## src/rtl/dispatch_queue.sv

```systemverilog
// dispatch_queue: in-order buffer from decode to the per-class FU issue ports.
// Ports: clock/reset/flush; in_valid/in_packet/in_fu_class/in_ready from decode;
// fu_ready, out_valid (one-hot), out_packet, out_fu_class, illegal_drop, count.
// Optional same-cycle bypass into an empty queue: DISPATCH_QUEUE_BYPASS_EN.
package dispatch_queue_pkg;
  typedef struct packed {
    logic [31:0] pc;
    logic [31:0] inst;
  } if_id_t;
endpackage

module dispatch_queue
  import dispatch_queue_pkg::*;
#(
  parameter int DEPTH = 8,
  parameter int PTR_W = $clog2(DEPTH),
  parameter int CNT_W = $clog2(DEPTH) + 1
) (
  input  logic             clock,
  input  logic             reset,
  input  logic             flush,
  input  logic             in_valid,
  input  if_id_t           in_packet,
  input  logic [2:0]       in_fu_class,
  output logic             in_ready,
  input  logic [4:0]       fu_ready,
  output logic [4:0]       out_valid,
  output if_id_t           out_packet,
  output logic [2:0]       out_fu_class,
  output logic             illegal_drop,
  output logic [CNT_W-1:0] count
);

  if_id_t     pkt_q [DEPTH];
  logic [2:0] cls_q [DEPTH];

  logic [PTR_W-1:0] head_ptr;
  logic [PTR_W-1:0] tail_ptr;

  logic       empty;
  logic       full;
  logic       enq;
  logic       deq;
  logic       byp;
  logic [2:0] head_cls;
  logic [4:0] q_valid;
  logic [7:0] rdy_ext;

  assign empty    = (count == '0);
  assign full     = (count == CNT_W'(DEPTH));
  assign head_cls = cls_q[head_ptr];
  assign rdy_ext  = {3'b000, fu_ready};
  assign in_ready = !full && !flush;

  // Classes 5..7 read zero from rdy_ext, so they never dispatch.
  always_comb begin
    q_valid = '0;
    for (int c = 0; c < 5; c++) begin
      q_valid[c] = !empty && !flush &&
                   (head_cls == 3'(c)) &&
                   fu_ready[c];
    end
  end

`ifdef DISPATCH_QUEUE_BYPASS_EN
  assign byp = empty && in_valid && !flush &&
               (in_fu_class <= 3'd4) &&
               rdy_ext[in_fu_class];
`else
  assign byp = 1'b0;
`endif

  always_comb begin
    out_valid    = q_valid;
    out_packet   = pkt_q[head_ptr];
    out_fu_class = head_cls;
    illegal_drop = !empty && !flush &&
                   (head_cls >= 3'd5);
    enq          = in_valid && in_ready;
    deq          = (|q_valid) || illegal_drop;
    if (byp) begin
      // Bypassed entry never touches storage.
      out_valid    = 5'(rdy_ext[in_fu_class])
                     << in_fu_class;
      out_packet   = in_packet;
      out_fu_class = in_fu_class;
      enq          = 1'b0;
    end
  end

  always_ff @(posedge clock) begin
    if (reset) begin
      head_ptr <= '0;
      tail_ptr <= '0;
      count    <= '0;
    end else if (flush) begin
      head_ptr <= '0;
      tail_ptr <= '0;
      count    <= '0;
    end else begin
      if (enq) tail_ptr <= tail_ptr + 1'b1;
      if (deq) head_ptr <= head_ptr + 1'b1;
      count <= count + CNT_W'(enq)
                     - CNT_W'(deq);
    end
  end

  always_ff @(posedge clock) begin
    if (!reset && enq) begin
      pkt_q[tail_ptr] <= in_packet;
      cls_q[tail_ptr] <= in_fu_class;
    end
  end

endmodule

```

## config.mk

```make
export PLATFORM = ihp-sg13g2
export DESIGN_NAME = dispatch_queue
export DESIGN_NICKNAME = d
export VERILOG_FILES = /design/src/rtl/dispatch_queue.sv
export SDC_FILE = /design/constraint.sdc
export NUM_CORES = 1
export LEC_CHECK = 0
export ABC_AREA = 0
export CORE_UTILIZATION = 28
export DETAILED_ROUTE_END_ITERATION = 10
export DONT_BUFFER_PORTS = 1
export PLACE_DENSITY_LB_ADDON = 0.15
export SYNTH_ARGS = -nofsm -noshare
export SYNTH_HDL_FRONTEND = slang
export SYNTH_SLANG_ARGS = --single-unit
```

## constraint.sdc

```tcl
create_clock -name clock -period 3.4 [get_ports clock]
set_clock_uncertainty 0.05 [all_clocks]
set_input_delay 0.68 -clock clock [delete_from_list [all_inputs] [get_ports clock]]
set_output_delay 0.68 -clock clock [all_outputs]
set_load 0.05 [all_outputs]
```

==> results of run 1 <==
==> metrics by stage <==
step	instances	hold slack (ns)	instance area, sq um
after floorplan	2111	0.2487	49680
after global placement	2091	0.2580	49060
after detailed placement	2091	0.2593	49060
after CTS	2189	0.2669	53480
after global routing	2189	0.2706	53480
final	2189	0.2649	53480
==> state kept, by name, summed over array words and instances, names as in the netlist, named ones only <==
register,count
head_ptr,3
cls_q,24
count,4
pkt_q,512
tail_ptr,3
==> per-layer routing <==
layer | vias to the layer above | track usage | part of all wire
Metal5 | - | 0 | 0
Metal4 | 0 | 0.0002591 | 0.0038
Metal3 | 74 | 0.1041 | 0.48
Metal2 | 5963 | 0.1356 | 0.52
Metal1 | 6987 | - | -
==> cell families (layout without fill, tap and decap cells) <==
kind of cell / count (synthesis) / count (layout) / share of synthesized area
other: 1 / 549 / 0.0001588
DFF: 549 / 549 / 0.5884
muxes: 739 / 739 / 0.3523
AOI/OAI and AO/OA: 12 / 12 / 0.002858
and+or+nand+nor: 59 / 59 / 0.01179
buffers and inverters: 197 / 275 / 0.04252
xor gates and xnor gates: 6 / 6 / 0.001906
==> where the power goes <==
part / internal (uW) / total, uW / switching (uW)
combinational: 379 / 925 / 545
sequential: 9140 / 9250 / 103
clock: 4160 / 6260 / 2090
total: 13700 / 16400 / 2740
==> path summary, 6_finish.rpt <==
check                        startpoint                      to  slack [ns]  cells past startpoint
setup / recovery               register          out_packet[49]        0.55                      5
setup reg to reg    count[1]$_SDFF_PP0_  pkt_q[5][21]$_DFFE_PP_        0.95                      9
hold reg to reg   pkt_q[5][7]$_DFFE_PP_   pkt_q[5][7]$_DFFE_PP_        0.26                      1
hold / removal    pkt_q[5][7]$_DFFE_PP_   pkt_q[5][7]$_DFFE_PP_        0.26                      1
==> cells in the final DEF, fill, tap and decap left out, types with 2 or more instances in the layout <==
| master | count |
|---|---|
| nor2_1 | 12 |
| nor3_1 | 5 |
| nor2b_1 | 3 |
| mux4_1 | 135 |
| xnor2_1 | 3 |
| buf_4 | 4 |
| a21o_1 | 3 |
| and4_1 | 2 |
| inv_1 | 11 |
| nor3_2 | 2 |
| buf_2 | 16 |
| nor4_1 | 2 |
| nand2_1 | 12 |
| nand3_1 | 7 |
| nand4_1 | 2 |
| buf_1 | 146 |
| dfrbpq_1 | 549 |
| o21ai_1 | 2 |
| nor2_2 | 2 |
| xor2_1 | 3 |
| tiehi | 549 |
| nand2b_1 | 4 |
| a21oi_1 | 5 |
| buf_16 | 97 |
| mux2_1 | 604 |
| and2_1 | 2 |
==> final cells by class <==
cell class              instances  area share
multi-input cells             816      0.3152
inverters                      11    0.001119
flip-flops and latches        549      0.5029
clock buffers                  98     0.08271
repair buffers                166     0.02361
tie cells                     549     0.07450
==> critical path, stage by stage (launching register included) <==
cell	delay [ns]
dfrbpq_1	0.33
buf_2	0.25
buf_2	0.20
buf_1	0.39
mux4_1	0.34
mux2_1	0.27
==> results_dict.tcl, run 1 <==
set metrics [dict create \
    status "finished, violations left" \
    violations "max-fanout violations" \
    regArea_sq_um 26890 \
    post-route-util 0.3307 \
    setup_tns_ns 0 \
    cts.sinks 549 \
    max_freq_mhz 350.4 \
    vias 13024 \
    crit_arrival_ns 2.12 \
    dpl.hpwl_microns 63430 \
    dieWidth_microns 439.0 \
    via_per_inst 5.950 \
    synth_warnings 1 \
    cts-root-buf "buf_16" \
    yosysTopAreaCellShare 0.5884 \
    powerDensity_nw_per_um2 307.2 \
    drv_fanout 1 \
    overflow 0 \
    antenna_cells 0 \
    netlist-cell-type-count 33 \
    grt_max_degree 17 \
    multiInputGateArea_sq_um 16860 \
    worstSetupStartpointType "register" \
    areaGrowthSynthToFinish_pct 17.02 \
    drive_above_1_share 0.05665 \
    dr.first_iter.drc_count 548 \
    crit_required_ns 2.67 \
    wl_per_cell_microns 40.15 \
    drt_wl_total_microns 87890 \
    fill_cells 9925 \
    avgSynthCellArea_sq_um 29.24 \
    cts-htree-levels 4 \
    ir_drop_v 0.002899 \
    period_needed_ns 2.854 \
    cts_buffers 86 \
    crit_path_max_fanout 8 \
    yosys-top-cells-count "mux2_1 (604), dfrbpq_1 (549), mux4_1 (135), buf_1 (104), buf_2 (42)" \
    rsz0062_at_grt "false" \
    yosysTopAreaCell "dfrbpq_1" \
    clkSlewWorstSetupHoldPaths_ns 0.03 \
    well_tap_count 0 \
    core-area_sq_um 161700 \
    synth_most_common_cell "mux2_1" \
    slew_viol_final 0 \
    cap_violations 0 \
    wl_metal3_microns 42230 \
    hp-class "register to register" \
    timing_hold_violations_final 0 \
    ys.flop_type "dfrbpq_1" \
    post_synth_main_area_contributors "dfrbpq_1 (59%), mux2_1 (24%), mux4_1 (11%), buf_1 (1.7%), buf_2 (0.83%)" \
    drt_pass1_iterations 5 \
    fin_nets 2255 \
    wl_metal2_microns 45320 \
    synth-seq-cells 549 \
    antenna_found_initial 0 \
    clk_path_buf_depth 3 \
    place_ws_ns 0.7116 \
    worstMarginPinSlew_ns 0.5119 \
    worstSetupPathType "register to primary output" \
    gp_congestion 0.4616 \
    drcViolationCount 0 \
    max_slew_margin 0.7958 \
    cts_tree "done" \
    ant_nets 0 \
    synth_area_sq_um 45700 \
    finalSetupViolations 0 \
    end_kind "primary output" \
    grt_first_pass_wirelength_microns 127100 \
    power_uw 16430 \
    seq_area_frac_synth 0.5884 \
    layout_setup_ws_ns 0.5462 \
    grt_pass1_vias 14841 \
    boundaryPins 154 \
    synthCells 1563 \
    insertion_delay_ns 0.34 \
    initial_core_util 0.2826 \
    numPortBuffers 0 \
    ctsHoldBuffers 0 \
    postCtsSetupBuffers 0 \
    dieArea_sq_um 192700 \
    metal4WireLength_microns 334 \
    grt_use_total 0.05940 \
    post_cts_resized 0 \
    rows 106 \
    period_share 0.8393 \
    die_height_microns 439.0 \
    p_leak_uw 7.121 \
]
Note: power is estimated with default switching activity, not from simulation.
==> inputs of run 2 (changes only) <==
Clock period 3.4 ns to 2.5 ns, I/O delays scaled along.
==> run 2 against run 1 <==
  * The run still ends with max-fanout violations unresolved
  * Sequential share of layout area down 1.2 points
  * Count of clock-buffer cells in the layout is the same
  * Wire length shrank 0.84%
  * Utilization grew 0.84 points
  * Final cell count up 2.6%
  * Flip-flop and latch count unchanged
  * Critical endpoint is now out_valid[4]
  * Total power up 37%
  * Largest cell class unchanged
==> results_dict.tcl, run 2 (same netlist as run 1, synthesis figures left out) <==
set metrics [dict create \
    crit_path_max_fanout 8 \
    path_depth 6 \
    rr_endpoint "count[3]$_SDFF_PP0_" \
    largest_reg_flops 512 \
    wl_per_cell_microns 38.78 \
    grt_max_degree 17 \
    fin_nets 2313 \
    ctsHoldBuffers 0 \
    drt_wl_total_microns 87140 \
    drive_above_1_share 0.09880 \
    cts.sinks 549 \
    dieWidth_microns 439.0 \
    switching_share 0.1652 \
    period_share 0.9215 \
    final_common_cell "mux2_1" \
    setup_tns_ns 0 \
    dr.first_iter.drc_count 441 \
    die_height_microns 439.0 \
    ir_drop_v 0.005201 \
    hp-start "in_packet[59]" \
    max_slew_margin 0.8185 \
    post-route-util 0.3391 \
    p_leak_uw 7.072 \
    wl_metal2_microns 45130 \
    insertion_delay_ns 0.34 \
    cts_tree "done" \
    endpoint "out_valid[4]" \
    max_freq_mhz 434.1 \
    r2r_slack_ns 0.51 \
    vias 13134 \
    wl_metal3_microns 41930 \
    rsz0062_at_grt "false" \
    layout_common_cells "mux2_1 (604), tiehi (549), dfrbpq_1 (547), mux4_1 (135), buf_1 (108)" \
    largest-register "pkt_q" \
    crit_arrival_ns 1.75 \
    cpPeakStageDelay_ns 0.28 \
    drt_pass1_iterations 4 \
    worstRegToRegCells 9 \
    grt_pass1_vias 15094 \
    cap_violations 0 \
    intPower_uw 18840 \
    overflow 0 \
    drcViolationCount 0 \
    via_per_inst 5.845 \
    finalSetupViolations 0 \
    worstSetupPathType "register to primary output" \
    power_uw 22580 \
    dpl.hpwl_microns 62850 \
    crit_required_ns 1.95 \
    gp_congestion 0.4605 \
    antenna_cells 0 \
    end_kind "primary output" \
    reg.largest.list "pkt_q (512), cls_q (24), count (4)" \
    cts-root-buf "buf_16" \
    well_tap_count 0 \
    worstMarginPinSlew_ns 0.4550 \
    hold_slack_ns 0.2392 \
    core-area_sq_um 161700 \
    worstSetupStartpointType "register" \
    powerDensity_nw_per_um2 411.7 \
    critPathTopFamily "multiplexers" \
    cts-htree-levels 4 \
    areaGrowthSynthToFinish_pct 19.99 \
    status "finished, violations left" \
    path_buf_inv 2 \
    boundaryPins 154 \
    pwr-share-seq 0.557 \
    timing_hold_violations_final 0 \
    numPortBuffers 0 \
    hp-class "input port to register" \
    initial_core_util 0.2826 \
    p_sw_uw 3730 \
    crit_slowest_cell "mux4_1" \
    post_cts_resized 4 \
    clk_path_buf_depth 3 \
    antenna_found_initial 0 \
    power_frac_clock 0.375 \
    drv_fanout 1 \
    ant_nets 0 \
    slew_viol_final 0 \
    grt_use_total 0.05910 \
    clkSlewWorstSetupHoldPaths_ns 0.03 \
    cts_buffers 86 \
    crit_chain "buf_2, mux4_1, mux2_1, nor2_2, and4_1, buf_8" \
    violations "max-fanout violations" \
    combPwrFrac 0.068 \
    dieArea_sq_um 192700 \
    rows 106 \
    period_needed_ns 2.304 \
    grt_first_pass_wirelength_microns 126900 \
    postCtsSetupBuffers 0 \
    metal4WireLength_microns 81 \
]
## run 2: worst min-delay path by stage
| stage | to | slack, ns | cells after the start |
|---|---|---|---|
| 4_1_cts | pkt_q[1][44]$_DFFE_PP_ | 0.14 | 1 |
| 5_1_grt | pkt_q[3][40]$_DFFE_PP_ | 0.12 | 1 |
| 6_report | pkt_q[6][59]$_DFFE_PP_ | 0.24 | 1 |
| 3_3_place_gp | pkt_q[5][4]$_DFFE_PP_ | 0.26 | 1 |
| 3_5_place_dp | pkt_q[2][57]$_DFFE_PP_ | 0.26 | 1 |
| 2_1_floorplan | pkt_q[6][33]$_DFFE_PP_ | 0.25 | 1 |
## run 2: final cells by class
| type | instances | area, sq um |
|---|---|---|
| Fill cell | 9847 | 106900 |
| Sequential cell | 549 | 26900 |
| Multi-Input combinational cell | 816 | 16860 |
| Clock buffer | 98 | 4424 |
| Tie cell | 549 | 3984 |
| Timing Repair Buffer | 224 | 2616 |
| Inverter | 11 | 59.88 |
## run 2: power by group through the flow
stage	registers (uW)	clock network (uW)	logic, uW
global placement	12700	0	1550
global route	12600	8980	1650
floorplan	12600	0	1160
finish	12600	8460	1540
CTS	12600	8640	1560
detailed placement	12700	0	1550
## run 2: per-stage QoR
step	instance area, sq um	cells	setup WS, ns
final	54840	2247	0.1962
after global routing	54840	2247	0.002419
after CTS	54810	2247	0.03789
after detailed placement	50380	2149	0.3689
after global placement	50380	2149	0.3703
after floorplan	49680	2111	0.3884
## run 2: routing by layer
metal / track usage / vias to the layer above / part of all wire
Metal4: 0 / 0 / 0.00093
Metal3: 0.1048 / 16 / 0.48
Metal5: 0 / - / 0
Metal1: - / 7123 / -
Metal2: 0.1336 / 5995 / 0.52
==> inputs of run 3 (changes only) <==
Settings changed: CTS_BUF_LIST from default to sg13g2_buf_4 sg13g2_buf_8.
==> run 3 against run 2 <==
  * Largest cell class unchanged
  * Flip-flop and latch count is the same
  * Clock power decreased by 38%
  * Register-to-register slack gained 0.05 ns
  * Final cell count about the same
  * The flow still finishes with violations (max-fanout violations)
  * Highest routed layer unchanged
  * Utilization shrank 1.3 points
  * Total power fell by 14%
  * Critical path type unchanged
==> results_dict.tcl, run 3 (same netlist as run 1, synthesis figures left out) <==
set metrics [dict create \
    ctsHoldBuffers 0 \
    crit_arrival_ns 1.76 \
    rsz0062_at_grt "false" \
    reg.largest.list "pkt_q (512), cls_q (24), count (4)" \
    overflow 0 \
    finalSetupViolations 0 \
    cpPeakStageDelay_ns 0.25 \
    areaGrowthSynthToFinish_pct 15.43 \
    crit_required_ns 1.95 \
    via_per_inst 5.881 \
    clk_path_buf_depth 3 \
    crit_slowest_cell "dfrbpq_2" \
    rr_endpoint "count[3]$_SDFF_PP0_" \
    crit_path_max_fanout 6 \
    crit_chain "buf_4, mux4_1, mux2_1, nor2_1, nand2_1, nor3_1, buf_4" \
    fin_nets 2314 \
    die_height_microns 439.0 \
    largest_reg_flops 512 \
    max_freq_mhz 433.2 \
    worstRegToRegCells 9 \
    cts-root-buf "buf_8" \
    vias 13226 \
    hold_slack_ns 0.1923 \
    grt_max_degree 17 \
    drv_fanout 1 \
    dr.first_iter.drc_count 469 \
    cts.sinks 549 \
    crit_path_frequent_cell "buf_4" \
    cts_buffers 87 \
    max_slew_margin 0.8185 \
    dpl.hpwl_microns 62850 \
    well_tap_count 0 \
    path_depth 7 \
    cap_violations 0 \
    fill_cells 10025 \
    cts-htree-levels 4 \
    gp_congestion 0.4605 \
    postCtsSetupBuffers 0 \
    timing_hold_violations_final 0 \
    place_ws_ns 0.3689 \
    end_kind "primary output" \
    post-route-util 0.3262 \
    violations "max-fanout violations" \
    numPortBuffers 0 \
    drive_above_1_share 0.1014 \
    powerDensity_nw_per_um2 366.5 \
    boundaryPins 154 \
    period_needed_ns 2.308 \
    grt_pass1_vias 15126 \
    period_share 0.9234 \
    grt_first_pass_wirelength_microns 126900 \
    setup_tns_ns 0 \
    path_buf_inv 2 \
    ant_nets 0 \
    initial_core_util 0.2826 \
    slew_viol_final 0 \
    worstHoldEndpoint "pkt_q[7][25]$_DFFE_PP_" \
    drt_pass1_iterations 4 \
    largest-register "pkt_q" \
    core-area_sq_um 161700 \
    holdPathStages 1 \
    worstSetupStartpointType "register" \
    drt_wl_total_microns 87290 \
    rows 106 \
    grt_use_total 0.05916 \
    cts_tree "done" \
    p_leak_uw 7.135 \
    final_common_cell "mux2_1" \
    worstSetupPathType "register to primary output" \
    antenna_found_initial 0 \
    drcViolationCount 0 \
    hp-start "in_packet[25]" \
    dieArea_sq_um 192700 \
    layout_setup_ws_ns 0.1916 \
    status "finished, violations left" \
    layout_common_cells "mux2_1 (603), tiehi (549), dfrbpq_1 (546), buf_8 (141), mux4_1 (135)" \
    hp-class "input port to register" \
    r2r_slack_ns 0.56 \
    critPathTopFamily "multiplexers" \
    clkSlewWorstSetupHoldPaths_ns 0.04 \
    worstMarginPinSlew_ns 0.4550 \
    insertion_delay_ns 0.38 \
    dieWidth_microns 439.0 \
    ir_drop_v 0.004432 \
    antenna_cells 0 \
    wl_per_cell_microns 38.81 \
]
==> run 3: cell types whose count changed in the layout (fill, tap and decap cells not counted) <==
cell,change
buf_8,+96
buf_2,-1
mux2_1,-1
buf_16,-97
dfrbpq_2,+1
buf_1,-2
buf_4,+3
inv_4,+2
inv_2,+1
dfrbpq_1,-1
mux2_2,+1
==> run 3: metrics by stage <==
stage               cell area, sq um  total power [uW]  cells
floorplan                      49680             13780   2111
global placement               50380             14220   2149
detailed placement             50380             14230   2149
CTS                            52710             19500   2249
global route                   52760             19960   2249
finish                         52760             19340   2249
==> run 3: how the worst max path moves through the flow <==
stage	startpoint	endpoint	slack, ns
final	register	out_valid[2]	0.19
after global routing	register	out_valid[2]	0.0007
after CTS	register	out_valid[2]	0.002
after detailed placement	register	out_valid[2]	0.37
after global placement	register	out_packet[53]	0.37
after floorplan	register	out_valid[1]	0.39
==> run 3: cell type report <==
type | count | area, sq um | share of cell area
Tie cell | 549 | 3984 | 0.07552
Clock inverter | 3 | 29.03 | 0.0005502
Timing Repair Buffer | 224 | 2636 | 0.04997
Multi-Input combinational cell | 816 | 16860 | 0.3196
Inverter | 11 | 59.88 | 0.001135
Clock buffer | 97 | 2288 | 0.04337
Sequential cell | 549 | 26900 | 0.5099
==> run 3: report_power, final <==
| part | switching, uW | internal [uW] |
|---|---|---|
| registers | 142 | 12400 |
| logic | 788 | 750 |
| clock network | 2380 | 2860 |
==> run 3: per-layer routing <==
metal | GRT usage | up-vias | wire length [microns]
Metal1 | - | 7123 | -
Metal2 | 0.1334 | 6054 | 44960
Metal3 | 0.1052 | 49 | 42140
Metal4 | 0 | 0 | 184
Metal5 | 0 | - | 0
==> run 3: what timing repair did <==
item,in CTS,in global routing
setup endpoints to repair,49,51
pin swaps,0,0
gates resized for setup,5,18
==> run 3: worst register-to-register path: stages, from the launching register on <==
cell and delay, ns:
dfrbpq_2 0.25, buf_2 0.19, mux4_1 0.28, mux2_2 0.23, mux4_1 0.14, a221oi_1 0.13, buf_1 0.20, buf_1 0.19
a21o_1 0.11, a21oi_1 0.05
